### config.mk
export PLATFORM = ihp-sg13g2
export DESIGN_NAME = id_stage_flat
export DESIGN_NICKNAME = d
export VERILOG_FILES = /design/src/rtl/riscv_pkg.sv /design/src/rtl/id_stage_if.sv /design/src/rtl/id_stage_regfile.sv /design/src/rtl/id_stage.sv /design/src/flat_wrapper.sv
export SDC_FILE = /design/constraint.sdc
export NUM_CORES = 2
export LEC_CHECK = 0
export ABC_CLOCK_PERIOD_IN_PS = 19400
export BUFFER_PORTS_ARGS = -buffer_cell sg13g2_buf_2
export CAP_MARGIN = 20
export CORE_MARGIN = 35
export CORE_UTILIZATION = 45
export CTS_CLUSTER_SIZE = 6
export DETAILED_ROUTE_END_ITERATION = 10
export GPL_TIMING_DRIVEN = 0
export HOLD_SLACK_MARGIN = 0.1
export PLACE_DENSITY = 0.74
export SYNTH_ARGS = -nofsm -noshare
export SYNTH_HDL_FRONTEND = slang
export SYNTH_SLANG_ARGS = --single-unit
### constraint.sdc
create_clock -name clk -period 19.4 [get_ports clk]
set_input_delay 0.97 -clock clk [delete_from_list [all_inputs] [get_ports clk]]
set_output_delay 0.97 -clock clk [all_outputs]
set_load 0.01 [all_outputs]
### src/rtl/riscv_pkg.sv
// Shared RISC-V pipeline definitions: opcodes, ALUop encodings, control bundle and decoder.
// Latency: none (constants and pure functions only).
// Backpressure: not applicable.
package riscv_pkg;

    localparam int XLEN = 32;

    localparam logic [6:0] OP_R  = 7'b0110011;
    localparam logic [6:0] OP_I  = 7'b0010011;
    localparam logic [6:0] OP_LD = 7'b0000011;
    localparam logic [6:0] OP_ST = 7'b0100011;
    localparam logic [6:0] OP_BR = 7'b1100011;

    localparam logic [1:0] ALUOP_ADD = 2'b00;
    localparam logic [1:0] ALUOP_SUB = 2'b01;
    localparam logic [1:0] ALUOP_R   = 2'b10;
    localparam logic [1:0] ALUOP_I   = 2'b11;

    // Control bundle handed to ID/EX; all-zero is a bubble.
    typedef struct packed {
        logic       reg_write;
        logic       mem_to_reg;
        logic       branch;
        logic       mem_read;
        logic       mem_write;
        logic       alu_src;
        logic [1:0] alu_op;
    } ctrl_t;

    localparam ctrl_t CTRL_NOP = '0;

    // Main control decode; unknown opcodes produce a bubble.
    function automatic ctrl_t decode_ctrl(input logic [6:0] opcode);
        ctrl_t c;
        c = CTRL_NOP;
        case (opcode)
            OP_R: begin
                c.reg_write = 1'b1;
                c.alu_op    = ALUOP_R;
            end
            OP_I: begin
                c.reg_write = 1'b1;
                c.alu_src   = 1'b1;
                c.alu_op    = ALUOP_I;
            end
            OP_LD: begin
                c.reg_write  = 1'b1;
                c.mem_to_reg = 1'b1;
                c.mem_read   = 1'b1;
                c.alu_src    = 1'b1;
                c.alu_op     = ALUOP_ADD;
            end
            OP_ST: begin
                c.mem_write = 1'b1;
                c.alu_src   = 1'b1;
                c.alu_op    = ALUOP_ADD;
            end
            OP_BR: begin
                c.branch = 1'b1;
                c.alu_op = ALUOP_SUB;
            end
            default: c = CTRL_NOP;
        endcase
        return c;
    endfunction

endpackage

### src/rtl/id_stage_if.sv
// Decode-stage bus: IF/ID inputs, hazard/writeback inputs and ID/EX-facing outputs.
// Latency: wires only.
// Backpressure: pc_write_o / if_id_write_o low asks the front end to hold.
interface id_stage_if #(parameter int XLEN = riscv_pkg::XLEN);

    logic [31:0]     instr_i;
    logic [XLEN-1:0] pc_i;
    logic            flush_i;
    logic            ex_MemRead_i;
    logic [4:0]      ex_wr_i;
    logic            wb_RegWrite_i;
    logic [4:0]      wb_wr_i;
    logic [XLEN-1:0] wb_data_i;

    logic            RegWrite_o;
    logic            MemToReg_o;
    logic            Branch_o;
    logic            MemRead_o;
    logic            MemWrite_o;
    logic            ALUsrc_o;
    logic [1:0]      ALUop_o;
    logic [XLEN-1:0] branchAddr_o;
    logic [XLEN-1:0] rd1_o;
    logic [XLEN-1:0] rd2_o;
    logic [XLEN-1:0] imm_o;
    logic [6:0]      funct7_o;
    logic [2:0]      funct3_o;
    logic [4:0]      wr_o;
    logic [4:0]      rs1_o;
    logic [4:0]      rs2_o;
    logic            pc_write_o;
    logic            if_id_write_o;
    logic [31:0]     stall_cnt_o;

    // Pipeline/testbench side.
    modport master (
        output instr_i, pc_i, flush_i, ex_MemRead_i, ex_wr_i,
               wb_RegWrite_i, wb_wr_i, wb_data_i,
        input  RegWrite_o, MemToReg_o, Branch_o, MemRead_o, MemWrite_o, ALUsrc_o,
               ALUop_o, branchAddr_o, rd1_o, rd2_o, imm_o, funct7_o, funct3_o,
               wr_o, rs1_o, rs2_o, pc_write_o, if_id_write_o, stall_cnt_o
    );

    // Decode-stage side.
    modport slave (
        input  instr_i, pc_i, flush_i, ex_MemRead_i, ex_wr_i,
               wb_RegWrite_i, wb_wr_i, wb_data_i,
        output RegWrite_o, MemToReg_o, Branch_o, MemRead_o, MemWrite_o, ALUsrc_o,
               ALUop_o, branchAddr_o, rd1_o, rd2_o, imm_o, funct7_o, funct3_o,
               wr_o, rs1_o, rs2_o, pc_write_o, if_id_write_o, stall_cnt_o
    );

endinterface

### src/rtl/id_stage_regfile.sv
// 2-read/1-write register file, x0 hardwired to zero; optional write-through via ID_WB_BYPASS_EN.
// Latency: reads combinational, writes visible the cycle after the write edge (same cycle with bypass).
// Backpressure: none; the write port is always accepted.
module regfile #(
    parameter int XLEN = riscv_pkg::XLEN,
    parameter int NREG = 32
) (
    input  logic            clk,
    input  logic            rst,
    input  logic [4:0]      ra1_i,
    input  logic [4:0]      ra2_i,
    output logic [XLEN-1:0] rd1_o,
    output logic [XLEN-1:0] rd2_o,
    input  logic            we_i,
    input  logic [4:0]      wa_i,
    input  logic [XLEN-1:0] wd_i
);

    logic [XLEN-1:0] regs_q [NREG];

    // Write port: clear everything on reset, never store into x0.
    always_ff @(posedge clk or posedge rst) begin
        if (rst) begin
            for (int k = 0; k < NREG; k++) begin
                regs_q[k] <= '0;
            end
        end else if (we_i && (wa_i != 5'd0)) begin
            regs_q[wa_i] <= wd_i;
        end
    end

`ifdef ID_WB_BYPASS_EN
    logic byp1;
    logic byp2;

    assign byp1 = we_i && (wa_i != 5'd0) && (wa_i == ra1_i);
    assign byp2 = we_i && (wa_i != 5'd0) && (wa_i == ra2_i);

    // Read ports with write-through so a value written this edge is seen in the same cycle.
    always_comb begin
        rd1_o = '0;
        rd2_o = '0;
        if (ra1_i != 5'd0) rd1_o = byp1 ? wd_i : regs_q[ra1_i];
        if (ra2_i != 5'd0) rd2_o = byp2 ? wd_i : regs_q[ra2_i];
    end
`else
    // Read ports return stored state; a same-cycle write is not visible yet.
    always_comb begin
        rd1_o = '0;
        rd2_o = '0;
        if (ra1_i != 5'd0) rd1_o = regs_q[ra1_i];
        if (ra2_i != 5'd0) rd2_o = regs_q[ra2_i];
    end
`endif

endmodule

### src/rtl/id_stage.sv
// RISC-V decode stage: control decode, immediates, branch target, regfile, load-use hazard, stall count.
// Latency: all outputs combinational except stall_cnt_o (registered); build option ID_WB_BYPASS_EN.
// Backpressure: load-use hazard drops pc_write_o/if_id_write_o for one cycle and emits a bubble.
module id_stage
    import riscv_pkg::*;
#(
    parameter int XLEN = riscv_pkg::XLEN,
    parameter int NREG = 32
) (
    input  logic      clk,
    input  logic      rst,
    id_stage_if.slave bus
);

    logic [31:0]     instr;
    logic [6:0]      opcode;
    logic [4:0]      rs1;
    logic [4:0]      rs2;
    logic [XLEN-1:0] imm_i;
    logic [XLEN-1:0] imm_s;
    logic [XLEN-1:0] imm_b;
    logic [XLEN-1:0] imm;
    ctrl_t           dec_ctrl;
    ctrl_t           out_ctrl;
    logic            uses_rs2;
    logic            hazard;
    logic            stall;
    logic [31:0]     stall_cnt_q;
    logic [31:0]     stall_cnt_d;

    assign instr  = bus.instr_i;
    assign opcode = instr[6:0];
    assign rs1    = instr[19:15];
    assign rs2    = instr[24:20];

    assign imm_i = {{(XLEN-12){instr[31]}}, instr[31:20]};
    assign imm_s = {{(XLEN-12){instr[31]}}, instr[31:25], instr[11:7]};
    assign imm_b = {{(XLEN-12){instr[31]}}, instr[7], instr[30:25], instr[11:8], 1'b0};

    // Immediate selection by format; formats without an immediate give zero.
    always_comb begin
        imm = '0;
        case (opcode)
            OP_I, OP_LD: imm = imm_i;
            OP_ST:       imm = imm_s;
            OP_BR:       imm = imm_b;
            default:     imm = '0;
        endcase
    end

    // Only R, S and B formats actually read rs2; I-type bits [24:20] are immediate.
    assign uses_rs2 = (opcode == OP_R) || (opcode == OP_ST) || (opcode == OP_BR);
    assign hazard   = bus.ex_MemRead_i && (bus.ex_wr_i != 5'd0) &&
                      ((bus.ex_wr_i == rs1) || ((bus.ex_wr_i == rs2) && uses_rs2));
    // A flush squashes this instruction, so any stall it would have caused is moot.
    assign stall    = hazard && !bus.flush_i && !rst;

    assign dec_ctrl = decode_ctrl(opcode);

    // Bubble the controls on hazard, flush or reset.
    always_comb begin
        out_ctrl = dec_ctrl;
        if (hazard || bus.flush_i || rst) out_ctrl = CTRL_NOP;
    end

    regfile #(
        .XLEN (XLEN),
        .NREG (NREG)
    ) u_regfile (
        .clk   (clk),
        .rst   (rst),
        .ra1_i (rs1),
        .ra2_i (rs2),
        .rd1_o (bus.rd1_o),
        .rd2_o (bus.rd2_o),
        .we_i  (bus.wb_RegWrite_i),
        .wa_i  (bus.wb_wr_i),
        .wd_i  (bus.wb_data_i)
    );

    // Stall counter next state; wraps naturally at 2^32.
    always_comb begin
        stall_cnt_d = stall_cnt_q;
        if (stall) stall_cnt_d = stall_cnt_q + 32'd1;
    end

    // Stall counter register.
    always_ff @(posedge clk or posedge rst) begin
        if (rst) begin
            stall_cnt_q <= 32'd0;
        end else begin
            stall_cnt_q <= stall_cnt_d;
        end
    end

    assign bus.RegWrite_o    = out_ctrl.reg_write;
    assign bus.MemToReg_o    = out_ctrl.mem_to_reg;
    assign bus.Branch_o      = out_ctrl.branch;
    assign bus.MemRead_o     = out_ctrl.mem_read;
    assign bus.MemWrite_o    = out_ctrl.mem_write;
    assign bus.ALUsrc_o      = out_ctrl.alu_src;
    assign bus.ALUop_o       = out_ctrl.alu_op;
    assign bus.branchAddr_o  = bus.pc_i + imm_b;
    assign bus.imm_o         = imm;
    assign bus.funct7_o      = instr[31:25];
    assign bus.funct3_o      = instr[14:12];
    assign bus.wr_o          = instr[11:7];
    assign bus.rs1_o         = rs1;
    assign bus.rs2_o         = rs2;
    assign bus.pc_write_o    = !stall;
    assign bus.if_id_write_o = !stall;
    assign bus.stall_cnt_o   = stall_cnt_q;

endmodule
### src/flat_wrapper.sv
// flat-port wrapper written by rule: the top's interface ports become plain ports
module id_stage_flat import riscv_pkg::*;
#(
    parameter int XLEN = riscv_pkg::XLEN,
    parameter int NREG = 32
)
  (clk, rst, bus_instr_i, bus_pc_i, bus_flush_i, bus_ex_MemRead_i, bus_ex_wr_i, bus_wb_RegWrite_i, bus_wb_wr_i, bus_wb_data_i, bus_RegWrite_o, bus_MemToReg_o, bus_Branch_o, bus_MemRead_o, bus_MemWrite_o, bus_ALUsrc_o, bus_ALUop_o, bus_branchAddr_o, bus_rd1_o, bus_rd2_o, bus_imm_o, bus_funct7_o, bus_funct3_o, bus_wr_o, bus_rs1_o, bus_rs2_o, bus_pc_write_o, bus_if_id_write_o, bus_stall_cnt_o);
  id_stage_if #(.XLEN(XLEN)) bus_i ();
  input  logic clk;
  input  logic rst;
  input wire logic [$bits(bus_i.instr_i)-1:0] bus_instr_i;
  input wire logic [$bits(bus_i.pc_i)-1:0] bus_pc_i;
  input wire logic [$bits(bus_i.flush_i)-1:0] bus_flush_i;
  input wire logic [$bits(bus_i.ex_MemRead_i)-1:0] bus_ex_MemRead_i;
  input wire logic [$bits(bus_i.ex_wr_i)-1:0] bus_ex_wr_i;
  input wire logic [$bits(bus_i.wb_RegWrite_i)-1:0] bus_wb_RegWrite_i;
  input wire logic [$bits(bus_i.wb_wr_i)-1:0] bus_wb_wr_i;
  input wire logic [$bits(bus_i.wb_data_i)-1:0] bus_wb_data_i;
  output wire logic [$bits(bus_i.RegWrite_o)-1:0] bus_RegWrite_o;
  output wire logic [$bits(bus_i.MemToReg_o)-1:0] bus_MemToReg_o;
  output wire logic [$bits(bus_i.Branch_o)-1:0] bus_Branch_o;
  output wire logic [$bits(bus_i.MemRead_o)-1:0] bus_MemRead_o;
  output wire logic [$bits(bus_i.MemWrite_o)-1:0] bus_MemWrite_o;
  output wire logic [$bits(bus_i.ALUsrc_o)-1:0] bus_ALUsrc_o;
  output wire logic [$bits(bus_i.ALUop_o)-1:0] bus_ALUop_o;
  output wire logic [$bits(bus_i.branchAddr_o)-1:0] bus_branchAddr_o;
  output wire logic [$bits(bus_i.rd1_o)-1:0] bus_rd1_o;
  output wire logic [$bits(bus_i.rd2_o)-1:0] bus_rd2_o;
  output wire logic [$bits(bus_i.imm_o)-1:0] bus_imm_o;
  output wire logic [$bits(bus_i.funct7_o)-1:0] bus_funct7_o;
  output wire logic [$bits(bus_i.funct3_o)-1:0] bus_funct3_o;
  output wire logic [$bits(bus_i.wr_o)-1:0] bus_wr_o;
  output wire logic [$bits(bus_i.rs1_o)-1:0] bus_rs1_o;
  output wire logic [$bits(bus_i.rs2_o)-1:0] bus_rs2_o;
  output wire logic [$bits(bus_i.pc_write_o)-1:0] bus_pc_write_o;
  output wire logic [$bits(bus_i.if_id_write_o)-1:0] bus_if_id_write_o;
  output wire logic [$bits(bus_i.stall_cnt_o)-1:0] bus_stall_cnt_o;
  assign bus_i.instr_i = bus_instr_i;
  assign bus_i.pc_i = bus_pc_i;
  assign bus_i.flush_i = bus_flush_i;
  assign bus_i.ex_MemRead_i = bus_ex_MemRead_i;
  assign bus_i.ex_wr_i = bus_ex_wr_i;
  assign bus_i.wb_RegWrite_i = bus_wb_RegWrite_i;
  assign bus_i.wb_wr_i = bus_wb_wr_i;
  assign bus_i.wb_data_i = bus_wb_data_i;
  assign bus_RegWrite_o = bus_i.RegWrite_o;
  assign bus_MemToReg_o = bus_i.MemToReg_o;
  assign bus_Branch_o = bus_i.Branch_o;
  assign bus_MemRead_o = bus_i.MemRead_o;
  assign bus_MemWrite_o = bus_i.MemWrite_o;
  assign bus_ALUsrc_o = bus_i.ALUsrc_o;
  assign bus_ALUop_o = bus_i.ALUop_o;
  assign bus_branchAddr_o = bus_i.branchAddr_o;
  assign bus_rd1_o = bus_i.rd1_o;
  assign bus_rd2_o = bus_i.rd2_o;
  assign bus_imm_o = bus_i.imm_o;
  assign bus_funct7_o = bus_i.funct7_o;
  assign bus_funct3_o = bus_i.funct3_o;
  assign bus_wr_o = bus_i.wr_o;
  assign bus_rs1_o = bus_i.rs1_o;
  assign bus_rs2_o = bus_i.rs2_o;
  assign bus_pc_write_o = bus_i.pc_write_o;
  assign bus_if_id_write_o = bus_i.if_id_write_o;
  assign bus_stall_cnt_o = bus_i.stall_cnt_o;
  id_stage #(.XLEN(XLEN), .NREG(NREG)) u_core (.clk(clk), .rst(rst), .bus(bus_i));
endmodule
==> results.txt <==
Status - complete, but fails checks
Failing checks - max-fanout violations
Root buffer cell - buf_16
Area taken by multi-input logic gates - 47000 um2
Max-slew violations - 0
GPL Wtd Cong - 0.570
Crit Path Class - in2out
Vias in the first global route - 40900
Final Skew - 0.00898 ns
I/O pin count - 306
TritonCTS clock tree - done
R2R Path End - u_core.bus.stall_cnt_o[27]
R2r startpoint - u_core.bus.stall_cnt_o[2]
Mapped Cells - 3865
Post-CTS resize count - 0
All-Layer GR Usage - 14.0%
Final min period - 5.53 ns
Register area share after synthesis - 49.0%
R2r setup slk - 17.65 ns
Hold EP - u_core.bus.stall_cnt_o[17]
Die area - 299000 um2
Clk Latency, worst-skew pair - 0.43 ns
Setup TNS - 0 ns
Max cap viols - 0
Maximum fanout along the worst path - 8
Clk sink count - 1024
Max-fanout violation count - 1
Worst Min Path Start - u_core.bus.stall_cnt_o[17]
LEAKAGE - 7690 nW
Crit path cell chain - buf_8, buf_2, buf_2, buf_1, buf_2, buf_1, buf_1, buf_1, mux4_1, mux2_1, buf_2
R2R cell count - 11
Critical Path Max Stage Delay - 0.70 ns
Post-route ant nets - 0
Total number of vias - 42100
Post-CTS Setup Inserts - 0
Share of layout cells above drive strength 1 - 12.4%
Final setup fails - 0
WHS Path Cells - 1
Die Y - 547 um
TritonCTS Buffers - 220
Worst-path clk slew - 0.02 ns
Worst path required time - 18.43 ns
Crit start category - input pin
Initial Utilization - 45.5%
Synth area leader - dfrbpq_1
Synth warnings - 1
Area share of the largest cell type after synthesis - 49.0%
CTS max path bufs - 4
Distinct cells, synth - 41
Hold Crit Class - reg2reg
DR WL/cell - 69.1 um
Synth area leaders - dfrbpq_1 49%, mux4_1 21%, mux2_1 20%
Filler cells - 11000
DR pass1 iterations - 5
RSZ-0062 raised after global routing - no
Worst VDD drop - 0.00102 V
Rows - 125
Avg Cell Area, Syn - 26.5 um2
DR DRC count - 0
Final hold vios - 0
IO buf count - 222
WL final - 335000 um
Grt total ovfl - 0
Area growth, synth to finish - 16.0%
Actual slew at the worst max-slew pin - 0.936 ns
First-pass GRT wire length - 440000 um
Post-layout net count - 4951
Tap cells - 0
Horiz. Die Dim - 547 um
Number of synthesized register bits - 1024
Register Area - 50200 um2
F_max - 181 MHz
Largest net degree at the start of global routing - 17
Detail Placement HPWL - 258000 um
Critical Path End Type - output port
Finished Core Util - 52.7%
Post-Syn Area - 102000 um2
Overall Power - 7.03 mW
Vias/cell - 8.68
Slowest CP cell - buf_1
Period utilization - 28.5%
Initial antenna violation count - 7
H-tree depth - 5
Worst Path Arrival - 4.56 ns
Initial drt markers - 4318
Post-Syn Nets - 3976
Pwr dens - 59.2 nW/um2
Hold Buf Count CTS - 0
Core Region - 225000 um2
Slew headroom - 62.7%
registers in the layout, summed over array words and instances (netlist names):
signal                   cells
u_core.bus.stall_cnt_o      32
u_core.u_regfile.regs_q    992
placed cells by master (no fill, tap or decap), types with 4 or more instances in the layout:
cell / synthesis / final
mux4_1: 559 / 559
mux2_1: 1123 / 1123
buf_2: 93 / 315
o21ai_1: 21 / 21
nor4_1: 5 / 5
nand4_1: 14 / 14
inv_1: 93 / 93
or4_1: 5 / 5
buf_8: 21 / 22
a21oi_1: 52 / 52
nand3_1: 29 / 29
nor2_1: 76 / 76
nor3_1: 15 / 15
and2_1: 9 / 9
nand2_1: 38 / 38
nor2b_1: 16 / 16
xnor2_1: 61 / 61
nand2b_1: 24 / 24
a21o_1: 5 / 5
or2_1: 5 / 5
nor2_2: 4 / 4
a22oi_1: 81 / 81
and3_1: 8 / 8
buf_16: 3 / 234
xor2_1: 24 / 24
buf_1: 424 / 954
dfrbpq_1: 1024 / 1024
buf_4: 7 / 7
or3_1: 4 / 4
metal layers:
layer | vias to the layer above | routed length (um) | GRT usage, % | share of wire (%)
Metal5 | - | 7020 | 0.827 | 2.1
Metal4 | 285 | 31900 | 2.33 | 9.5
Metal3 | 2753 | 162000 | 24.4 | 48
Metal2 | 21100 | 135000 | 28.9 | 40
Metal1 | 17900 | - | - | -
report_power, final:
group	switching, mW	internal, mW
clock network	0.770	1.73
registers	0.215	3.38
logic	0.390	0.543
total	1.38	5.65
kinds of logic after synthesis:
family / synth area share [%]
simple gates: 2.41
buf+inv: 5.04
flops: 49.0
compound gates: 1.62
xor+xnor: 1.21
mux: 40.7
metrics by stage:
step | hold WS, ns | cell area (um2) | cells | setup WS [ns]
final | 0.285 | 119000 | 4853 | 13.87
after global placement | 0.269 | 104000 | 4087 | -6.23
after detailed placement | 0.281 | 108000 | 4618 | 14.04
after global routing | 0.296 | 119000 | 4852 | 13.90
after floorplan | 0.286 | 102000 | 3865 | 1.08
after CTS | 0.287 | 119000 | 4850 | 14.05
worst max-delay path by stage:
stage                                              end  cells past startpoint       startpoint
after detailed placement                 bus_rd2_o[27]                     11  bus_instr_i[20]
final                                     bus_rd2_o[8]                     11  bus_instr_i[20]
after CTS                                 bus_rd2_o[8]                     11  bus_instr_i[20]
after floorplan              u_core.bus.stall_cnt_o[0]                      1              rst
after global placement    u_core.u_regfile.regs_q[358]                      2              rst
after global routing                      bus_rd2_o[8]                     11  bus_instr_i[20]
cell usage after synthesis (all sizes together):
cell / count
a22oi: 81
nor3: 17
inv: 93
nand4: 14
nand3: 29
nand3b: 3
and3: 8
or4: 5
o21ai: 21
mux4: 559
nor2: 80
and2: 9
a221oi: 2
nand2: 38
a21oi: 53
a21o: 6
or3: 6
dfrbpq: 1024
mux2: 1123
nor4: 8
or2: 8
xor2: 24
and4: 3
buf: 548
nand2b: 25
nor2b: 17
xnor2: 61
layout make-up:
class | instances | area share (%)
antenna | 3 | 0.0138
buffer | 548 | 3.92
clock buffer | 231 | 8.82
clock inverter | 1 | 0.00611
inverter | 93 | 0.426
multi-input combinational | 2200 | 39.6
sequential | 1024 | 42.2
timing repair buffer | 753 | 4.96
critical path: cells and delay by family:
kind	cells	cell delay (ns)
buffers and inverters	9	3.09
muxes	2	0.48
Note: power is estimated with default switching activity, not from simulation.
